### src/rtl/sync_fifo_param_pkg.sv
// Shared configuration for the parametrised FIFO: default geometry and thresholds.
// The macros may be predefined by the build to retarget every instance at once.
`ifndef D_LENGTH
`define D_LENGTH 8
`endif
`ifndef A_LENGTH
`define A_LENGTH 3
`endif
`ifndef CONFIG_DEPTH
`define CONFIG_DEPTH (1 << `A_LENGTH)
`endif
`ifndef AF_THRESH
`define AF_THRESH 6
`endif
`ifndef AE_THRESH
`define AE_THRESH 2
`endif

package sync_fifo_param_pkg;

    localparam int DEF_D_LENGTH  = `D_LENGTH;
    localparam int DEF_A_LENGTH  = `A_LENGTH;
    localparam int DEF_DEPTH     = `CONFIG_DEPTH;
    localparam int DEF_AF_THRESH = `AF_THRESH;
    localparam int DEF_AE_THRESH = `AE_THRESH;

    function automatic int depth_of(input int a_len);
        return 1 << a_len;
    endfunction

endpackage

### src/rtl/sync_fifo_param_dpsram.sv
// Dual-port RAM: synchronous write on port A, registered read on port B, one clock.
// Contents are never reset; only the port-B output register clears on rst.
module dpsram_param #(
    parameter int D_LENGTH = 8,
    parameter int A_LENGTH = 3
) (
    input  logic                clk,
    input  logic                rst,
    input  logic                a_en,
    input  logic [A_LENGTH-1:0] a_addr,
    input  logic [D_LENGTH-1:0] a_data,
    input  logic                b_en,
    input  logic [A_LENGTH-1:0] b_addr,
    output logic [D_LENGTH-1:0] b_data
);

    logic [D_LENGTH-1:0] mem [2**A_LENGTH];

    always_ff @(posedge clk) begin
        if (a_en) begin
            mem[a_addr] <= a_data;
        end
    end

    // Output register holds its value between reads.
    always_ff @(posedge clk or posedge rst) begin
        if (rst) begin
            b_data <= '0;
        end else if (b_en) begin
            b_data <= mem[b_addr];
        end
    end

endmodule

### src/rtl/sync_fifo_param.sv
// Single-clock FIFO over dpsram_param: pointers, occupancy, threshold flags, sticky errors.
// Read data and rd_valid appear 1 clock after an accepted rd_en; writes when full are dropped.
module sync_fifo_param
    import sync_fifo_param_pkg::*;
#(
    parameter int D_LENGTH  = DEF_D_LENGTH,
    parameter int A_LENGTH  = DEF_A_LENGTH,
    parameter int AF_THRESH = DEF_AF_THRESH,
    parameter int AE_THRESH = DEF_AE_THRESH
) (
    input  logic                clk,
    input  logic                rst,
    input  logic                wr_en,
    input  logic [D_LENGTH-1:0] wr_data,
    input  logic                rd_en,
    input  logic                clr_err,
    output logic [D_LENGTH-1:0] rd_data,
    output logic                rd_valid,
    output logic                full,
    output logic                empty,
    output logic                almost_full,
    output logic                almost_empty,
    output logic [A_LENGTH:0]   count,
    output logic                overflow,
    output logic                underflow
);

    localparam int DEPTH = depth_of(A_LENGTH);
    localparam logic [A_LENGTH:0] DEPTH_W = DEPTH[A_LENGTH:0];
    localparam logic [A_LENGTH:0] AF_W    = AF_THRESH[A_LENGTH:0];
    localparam logic [A_LENGTH:0] AE_W    = AE_THRESH[A_LENGTH:0];

    logic [A_LENGTH:0] wr_ptr;
    logic [A_LENGTH:0] rd_ptr;
    logic              wr_acc;
    logic              rd_acc;

    // Accept decisions use the registered flags, so a full FIFO rejects a
    // write even when a read in the same cycle frees a slot.
    assign wr_acc = wr_en & ~full;
    assign rd_acc = rd_en & ~empty;

    assign full         = (count == DEPTH_W);
    assign empty        = (count == '0);
    assign almost_full  = (count >= AF_W);
    assign almost_empty = (count <= AE_W);

    always_ff @(posedge clk or posedge rst) begin
        if (rst) begin
            wr_ptr   <= '0;
            rd_ptr   <= '0;
            count    <= '0;
            rd_valid <= 1'b0;
        end else begin
            rd_valid <= rd_acc;
            if (wr_acc) begin
                wr_ptr <= wr_ptr + 1'b1;
            end
            if (rd_acc) begin
                rd_ptr <= rd_ptr + 1'b1;
            end
            if (wr_acc && !rd_acc) begin
                count <= count + 1'b1;
            end else if (rd_acc && !wr_acc) begin
                count <= count - 1'b1;
            end
        end
    end

    // A new error event in the same cycle as clr_err keeps the flag set.
    always_ff @(posedge clk or posedge rst) begin
        if (rst) begin
            overflow  <= 1'b0;
            underflow <= 1'b0;
        end else begin
            if (wr_en && full) begin
                overflow <= 1'b1;
            end else if (clr_err) begin
                overflow <= 1'b0;
            end
            if (rd_en && empty) begin
                underflow <= 1'b1;
            end else if (clr_err) begin
                underflow <= 1'b0;
            end
        end
    end

    dpsram_param #(
        .D_LENGTH (D_LENGTH),
        .A_LENGTH (A_LENGTH)
    ) u_ram (
        .clk    (clk),
        .rst    (rst),
        .a_en   (wr_acc),
        .a_addr (wr_ptr[A_LENGTH-1:0]),
        .a_data (wr_data),
        .b_en   (rd_acc),
        .b_addr (rd_ptr[A_LENGTH-1:0]),
        .b_data (rd_data)
    );

endmodule

### config.mk
export PLATFORM = asap7
export DESIGN_NAME = sync_fifo_param
export DESIGN_NICKNAME = d
export VERILOG_FILES = /design/src/rtl/sync_fifo_param_pkg.sv /design/src/rtl/sync_fifo_param_dpsram.sv /design/src/rtl/sync_fifo_param.sv
export SDC_FILE = /design/constraint.sdc
export NUM_CORES = 1
export LEC_CHECK = 0
export ABC_AREA = 1
export BUFFER_PORTS_ARGS = -buffer_cell BUFx2_ASAP7_75t_R
export CAP_MARGIN = 40
export CORE_ASPECT_RATIO = 1.25
export CORE_MARGIN = 1
export CORE_UTILIZATION = 50
export CORNER = TC
export CTS_BUF_LIST = BUFx8_ASAP7_75t_R
export DETAILED_ROUTE_END_ITERATION = 10
export PLACE_DENSITY = 0.78
export SYNTH_ARGS = -nofsm -noshare
export SYNTH_HDL_FRONTEND = slang
export SYNTH_SLANG_ARGS = --single-unit
export TNS_END_PERCENT = 10
### constraint.sdc
# times in ps, capacitances in fF
create_clock -name clk -period 710 [get_ports clk]
set_clock_uncertainty 20 [all_clocks]
set_input_delay 71 -clock clk [delete_from_list [all_inputs] [get_ports clk]]
set_output_delay 71 -clock clk [all_outputs]
set_load 2 [all_outputs]
==> results.json, run 1 <==
{
  "first_pass_grt_wire_length_um": 2010,
  "gp_routability_congestion": 0.559,
  "dpl_cell_area_um2": 69.9,
  "r2r-start": "count[2]",
  "placedCellCount": 631,
  "die_area_um2": 184,
  "maximum_number_of_pins_on_one_net_before_global_route_repair": 35,
  "syn_area_per_cell_um2": 0.129,
  "worst_ep_arrival_time_ps": 440,
  "timing.critical_path.from": "count[2]",
  "postSynthRegisterBits": 85,
  "timing.critical_path.to": "u_ram.mem[6][7]",
  "cts_root_buf": "BUFx8",
  "finalHoldViolations": 0,
  "tritoncts": "done",
  "cp-end-kind": "register",
  "synth_compound_area_share_pct": 23.6,
  "period_minus_slack_ps": 419,
  "worst-slew-pin-transition_ps": 188,
  "relSlewSlack_pct": 41.4,
  "postCtsHoldBufs": 0,
  "route.detailed.drc": 0,
  "fp.coreArea_um2": 130,
  "power.density_cell_area_mw_per_mm2": 11800,
  "maximum_ir_drop_on_the_vdd_rail_uv": 3870,
  "yosysTopAreaCell": "DFFHQNx1",
  "drt-vias-per-instance": 6.87,
  "layout-drive-gt1-share_pct": 18.8,
  "die_h_um": 14.9,
  "globalRouteTotalUtil_pct": 8.43,
  "die_w_um": 12.3,
  "netlist_area_um2": 66.7,
  "final.setup.tns_ps": 0,
  "post_cts_resized": 0,
  "post-dp-hpwl_um": 862,
  "first_global_vias": 4059,
  "top_area_cell_type_share_of_the_netlist_area_pct": 28.0,
  "synth-adder-area-share_pct": 0.306,
  "grt_overflow": 0,
  "synth_seq_area_share_pct": 39.9,
  "ys_top_cells_by_area": "DFFHQNx1 (28%), AO21x1 (12%), DFFASRHQNx1 (12%), OR3x1 (8.7%), NAND2x2 (7.0%)",
  "floorplan.rows": 47,
  "design_power_total_w": 0.000855,
  "worst_r2r_endpoint": "u_ram.mem[6][7]",
  "antenna-diode-count": 0,
  "boundaryPins": 32,
  "path_clk_slew_ps": 17,
  "timing_worst_setup_path_type": "reg2reg",
  "max_clock_freq_mhz": 2390,
  "reg2reg_slack_ps": 291,
  "fin_nets": 563,
  "clock_latency_ps": 55,
  "detail-route-antenna-nets": 0,
  "reg2reg_depth": 7,
  "first_iter_violations": 118,
  "cp-start-kind": "register",
  "rsz0062_at_grt": "false",
  "ys.warnings.count": 1,
  "cts_made_buffers": 9,
  "cts.sinks": 85,
  "status": "completed",
  "post-route-cell-area_um2": 72.3,
  "setup-violations-final": 0,
  "post-cts-setup-buffers": 0,
  "dr.pass1.iters": 5,
  "via_count": 4454,
  "clock_tree.buffer_depth": 2,
  "path_max_fanout": 33,
  "nFillCells": 671,
  "synthCells": 515,
  "placement.io_buffers": 31,
  "fin_crit_sh_pct": 59.0,
  "cell_count_final_fillers_out": 648,
  "synth_simple_gate_area_share_pct": 26.8,
  "maxCapViolations": 0,
  "cp.required_ps": 731,
  "detail_route.wl_per_cell_um": 1.91,
  "cts_htree_levels": 3,
  "synth_comb_area_leader": "simple AND/OR/NAND/NOR gates",
  "starting_density_of_the_core_pct": 51.2,
  "hold_path.class": "in2reg",
  "leak_pwr_nw": 50.0,
  "routed_wl_um": 1240,
  "area.growth.synth_to_final_pct": 8.42,
  "post_synth_xor_area_fraction_pct": 1.44,
  "synth.distinct_cells": 26,
  "maxSlewViolCount": 0
}
## flip-flops by register name, summed over array words and instances (netlist names)
name / cells
rd_valid: 1
count: 4
underflow: 1
rd_ptr: 3
wr_ptr: 3
u_ram.mem: 64
u_ram.b_data: 8
overflow: 1
## where the power goes
part           total (W)  internal (W)  switching (W)
sequential      0.000327      0.000270      0.0000573
clock           0.000104     0.0000547      0.0000493
combinational   0.000424      0.000172       0.000251
## synth_stat cells
| library cell | n |
|---|---|
| TIEHIx1 | 1 |
| AND3x1 | 1 |
| INVx4 | 1 |
| INVx3 | 1 |
| NAND3x1 | 3 |
| NAND2x2 | 32 |
| BUFx2 | 16 |
| INVx2 | 2 |
| XOR2x2 | 6 |
| NOR3x1 | 2 |
| AOI21x1 | 27 |
| BUFx6f | 6 |
| BUFx3 | 7 |
| AO32x1 | 2 |
| OR3x1 | 66 |
| INVx1 | 53 |
| AO21x1 | 91 |
| NOR2x2 | 1 |
| NAND2x1 | 51 |
| OAI21x1 | 35 |
| NOR2x1 | 11 |
| OA21x2 | 3 |
| DFFASRHQNx1 | 21 |
| AND2x2 | 11 |
| DFFHQNx1 | 64 |
| FAx1 | 1 |
## worst min-delay path by stage
stage                          from               to  slack (ps)  cells past startpoint
floorplan           u_ram.mem[6][3]  u_ram.mem[6][3]          40                      2
global placement    u_ram.mem[6][3]  u_ram.mem[6][3]          42                      2
detailed placement  u_ram.mem[6][3]  u_ram.mem[6][3]          44                      2
CTS                         clr_err         overflow          22                      3
global route                clr_err         overflow          21                      3
finish                      clr_err         overflow          23                      3
## kinds of logic after synthesis
| logic type | after synthesis |
|---|---|
| xor gates and xnor gates | 6 |
| other | 1 |
| buffers and inverters | 86 |
| and+or+nand+nor | 178 |
| DFF | 85 |
| adders and majority gates | 1 |
| AOI/OAI and AO/OA | 158 |
## stage by stage
stage	worst slack, ps	utilization, %	hold WS, ps
2_1_floorplan	360	-	40.0
3_3_place_gp	309	53.7	41.5
4_1_cts	307	55.4	22.0
3_5_place_dp	304	53.7	43.6
6_report	291	55.5	23.1
5_1_grt	279	55.5	21.1
## layer usage
| metal | wire, um | track usage [%] |
|---|---|---|
| M7 | 0 | 0 |
| M6 | 0 | 0 |
| M5 | 30 | 2.80 |
| M4 | 110 | 1.45 |
| M3 | 652 | 17.5 |
| M2 | 445 | 19.3 |
## cells in the final DEF (no fill, tap or decap)
cell type and count:
AND2x2 11, AND3x1 1, AO21x1 91, AO32x1 2
AOI21x1 27, BUFx2 31, BUFx6f 1, BUFx8 11
DFFASRHQNx1 21, DFFHQNx1 64, FAx1 1, INVx1 54
INVx2 3, INVx3 4, INVx4 1, NAND2x1 51
NAND2x2 32, NAND3x1 3, NOR2x1 11, NOR2x2 1
NOR3x1 2, OA21x2 3, OAI21x1 35, OR3x1 66
TIEHIx1 21, XOR2x2 6
## layout make-up
cell class	instances	area, um2	area share (%)
tap	94	2.74	3.79
inverter	57	2.60	3.59
sequential	85	26.6	36.8
clock inverter	5	0.321	0.444
clock buffer	11	1.92	2.66
timing repair buffer	32	2.41	3.33
tie	21	0.919	1.27
multi-input combinational	343	34.8	48.1
## worst max-delay path, cell delays in order, from the launching register on
cell	delay, ps
DFFASRHQNx1	84
INVx4	22
NOR2x2	14
AOI21x1	38
NAND2x2	81
INVx3	65
AO21x1	46
NAND2x2	13
(Power assumes the default switching activity.)
==> inputs of run 2 (changes only) <==
Settings changed: PLACE_DENSITY 0.78 to 0.8.
Clock period 710 ps to 358 ps, I/O delays scaled along.
==> results.json, run 2 (synthesized netlist as in run 1, its figures left out) <==
{
  "fin_crit_sh_pct": 92.8,
  "worst-slew-pin-transition_ps": 190,
  "gp_routability_congestion": 0.562,
  "area.growth.synth_to_final_pct": 10.7,
  "worst_hold_path.num_cells": 4,
  "post_cts_resized": 0,
  "r2r-start": "count[2]",
  "first_pass_grt_wire_length_um": 2100,
  "routed_wl_um": 1290,
  "design_power_total_w": 0.00172,
  "dpl_cell_area_um2": 71.4,
  "cp-end-kind": "register",
  "globalRouteTotalUtil_pct": 8.84,
  "boundaryPins": 32,
  "fin_nets": 580,
  "clock_tree.buffer_depth": 2,
  "die_w_um": 12.3,
  "cts_made_buffers": 9,
  "finalHoldViolations": 0,
  "placement.io_buffers": 31,
  "detailroute.wirelength.m4_um": 125,
  "maximum_ir_drop_on_the_vdd_rail_uv": 8040,
  "detail_route.wl_per_cell_um": 1.94,
  "hold_path.class": "in2reg",
  "cts_htree_levels": 3,
  "grt_overflow": 0,
  "power.density_cell_area_mw_per_mm2": 23300,
  "leak_pwr_nw": 52.0,
  "dr.pass1.iters": 3,
  "relSlewSlack_pct": 40.8,
  "cp-start-kind": "register",
  "starting_density_of_the_core_pct": 51.2,
  "maximum_number_of_pins_on_one_net_before_global_route_repair": 35,
  "maxCapViolations": 0,
  "period_minus_slack_ps": 332,
  "cp.required_ps": 376,
  "die_area_um2": 184,
  "post-dp-hpwl_um": 894,
  "first_global_vias": 4365,
  "final.setup.tns_ps": 0,
  "rsz0062_at_grt": "false",
  "setup-violations-final": 0,
  "timing.critical_path.from": "count[2]",
  "antenna-diode-count": 0,
  "tritoncts": "done",
  "largest_regs": "u_ram.mem: 64 flops, u_ram.b_data: 8 flops, count: 4 flops",
  "post-route-cell-area_um2": 73.8,
  "layout-drive-gt1-share_pct": 21.2,
  "timing_worst_setup_path_type": "reg2reg",
  "clock_latency_ps": 54,
  "detail-route-antenna-nets": 0,
  "register_containing_the_most_flip_flops_in_the_final_layout": "u_ram.mem",
  "status": "completed",
  "cell_count_final_fillers_out": 665,
  "via_count": 4587,
  "largest_register_ffs": 64,
  "first_iter_violations": 127,
  "placedCellCount": 646,
  "die_h_um": 14.9,
  "reg2reg_depth": 9,
  "max_clock_freq_mhz": 3010,
  "cts_root_buf": "BUFx8",
  "maxSlewViolCount": 0,
  "wirelength_m2_um": 428,
  "path_max_fanout": 6,
  "fp.coreArea_um2": 130,
  "route.detailed.drc": 0,
  "floorplan.rows": 47,
  "hold_path_startpoint": "clr_err",
  "dr_wl_m3_um": 703,
  "drt-vias-per-instance": 6.90,
  "nFillCells": 670,
  "most-common-layout-cells": "AO21x1 (91), OR3x1 (66), DFFHQNx1 (64)",
  "worst_ep_arrival_time_ps": 350,
  "path_clk_slew_ps": 16,
  "cts.sinks": 85,
  "commonest_non_fill_non_tap_cell_in_the_layout": "AO21x1"
}
run 2: stage by stage:
step,setup slack (ps),hold WS [ps],util (%)
after floorplan,7.88,28.0,-
after global placement,33.9,41.3,54.8
after detailed placement,26.7,42.7,54.8
after CTS,27.4,1.49,56.7
after global routing,13.5,2.05,56.7
final,25.9,3.07,56.7
run 2: cell type report:
class / count / area [um2] / area share [%]
Clock inverter: 5 / 0.306 / 0.415
Tie cell: 21 / 0.919 / 1.24
Tap cell: 94 / 2.74 / 3.71
Clock buffer: 11 / 1.92 / 2.61
Sequential cell: 85 / 26.6 / 36.1
Inverter: 57 / 2.60 / 3.52
Timing Repair Buffer: 49 / 3.97 / 5.37
Multi-Input combinational cell: 343 / 34.8 / 47.1
run 2: worst paths after layout:
kind	end	slack (ps)
max reg2reg	count[2]	26
max in group asynchronous	u_ram.b_data[4]	277
max	count[2]	26
min	underflow	3
min in group asynchronous	u_ram.b_data[7]	7
min reg2reg	u_ram.mem[6][3]	43
run 2: worst max-delay path, cell delays in order (launching register included):
cell,delay [ps]
DFFASRHQNx1,72
INVx4,21
NOR2x2,14
AOI21x1,41
NAND2x1,28
FAx1,48
INVx1,22
AOI21x1,19
NOR3x1,17
NOR2x1,12
run 2: layer usage:
metal / vias up / part of all wire, % / global-route usage (%)
M5: 0 / 2.3 / 2.36
M4: 24 / 9.7 / 2.50
M1: 1774 / - / -
M2: 2537 / 33 / 18.9
M6: 0 / 0 / 0
M7: - / 0 / 0
M3: 252 / 55 / 19.0
run 2: repair_timing:
action,4_1_cts,5_1_grt
hold buffers,3,0
setup buffers,0,0
setup endpoints to repair,0,0
hold endpoints to repair,2,0
run 2: power breakdown:
part           total [W]  switching (W)  internal, W
Sequential      0.000631      0.0000949     0.000536
Clock           0.000204      0.0000961     0.000108
Combinational   0.000887       0.000524     0.000363
Total            0.00172       0.000715      0.00101
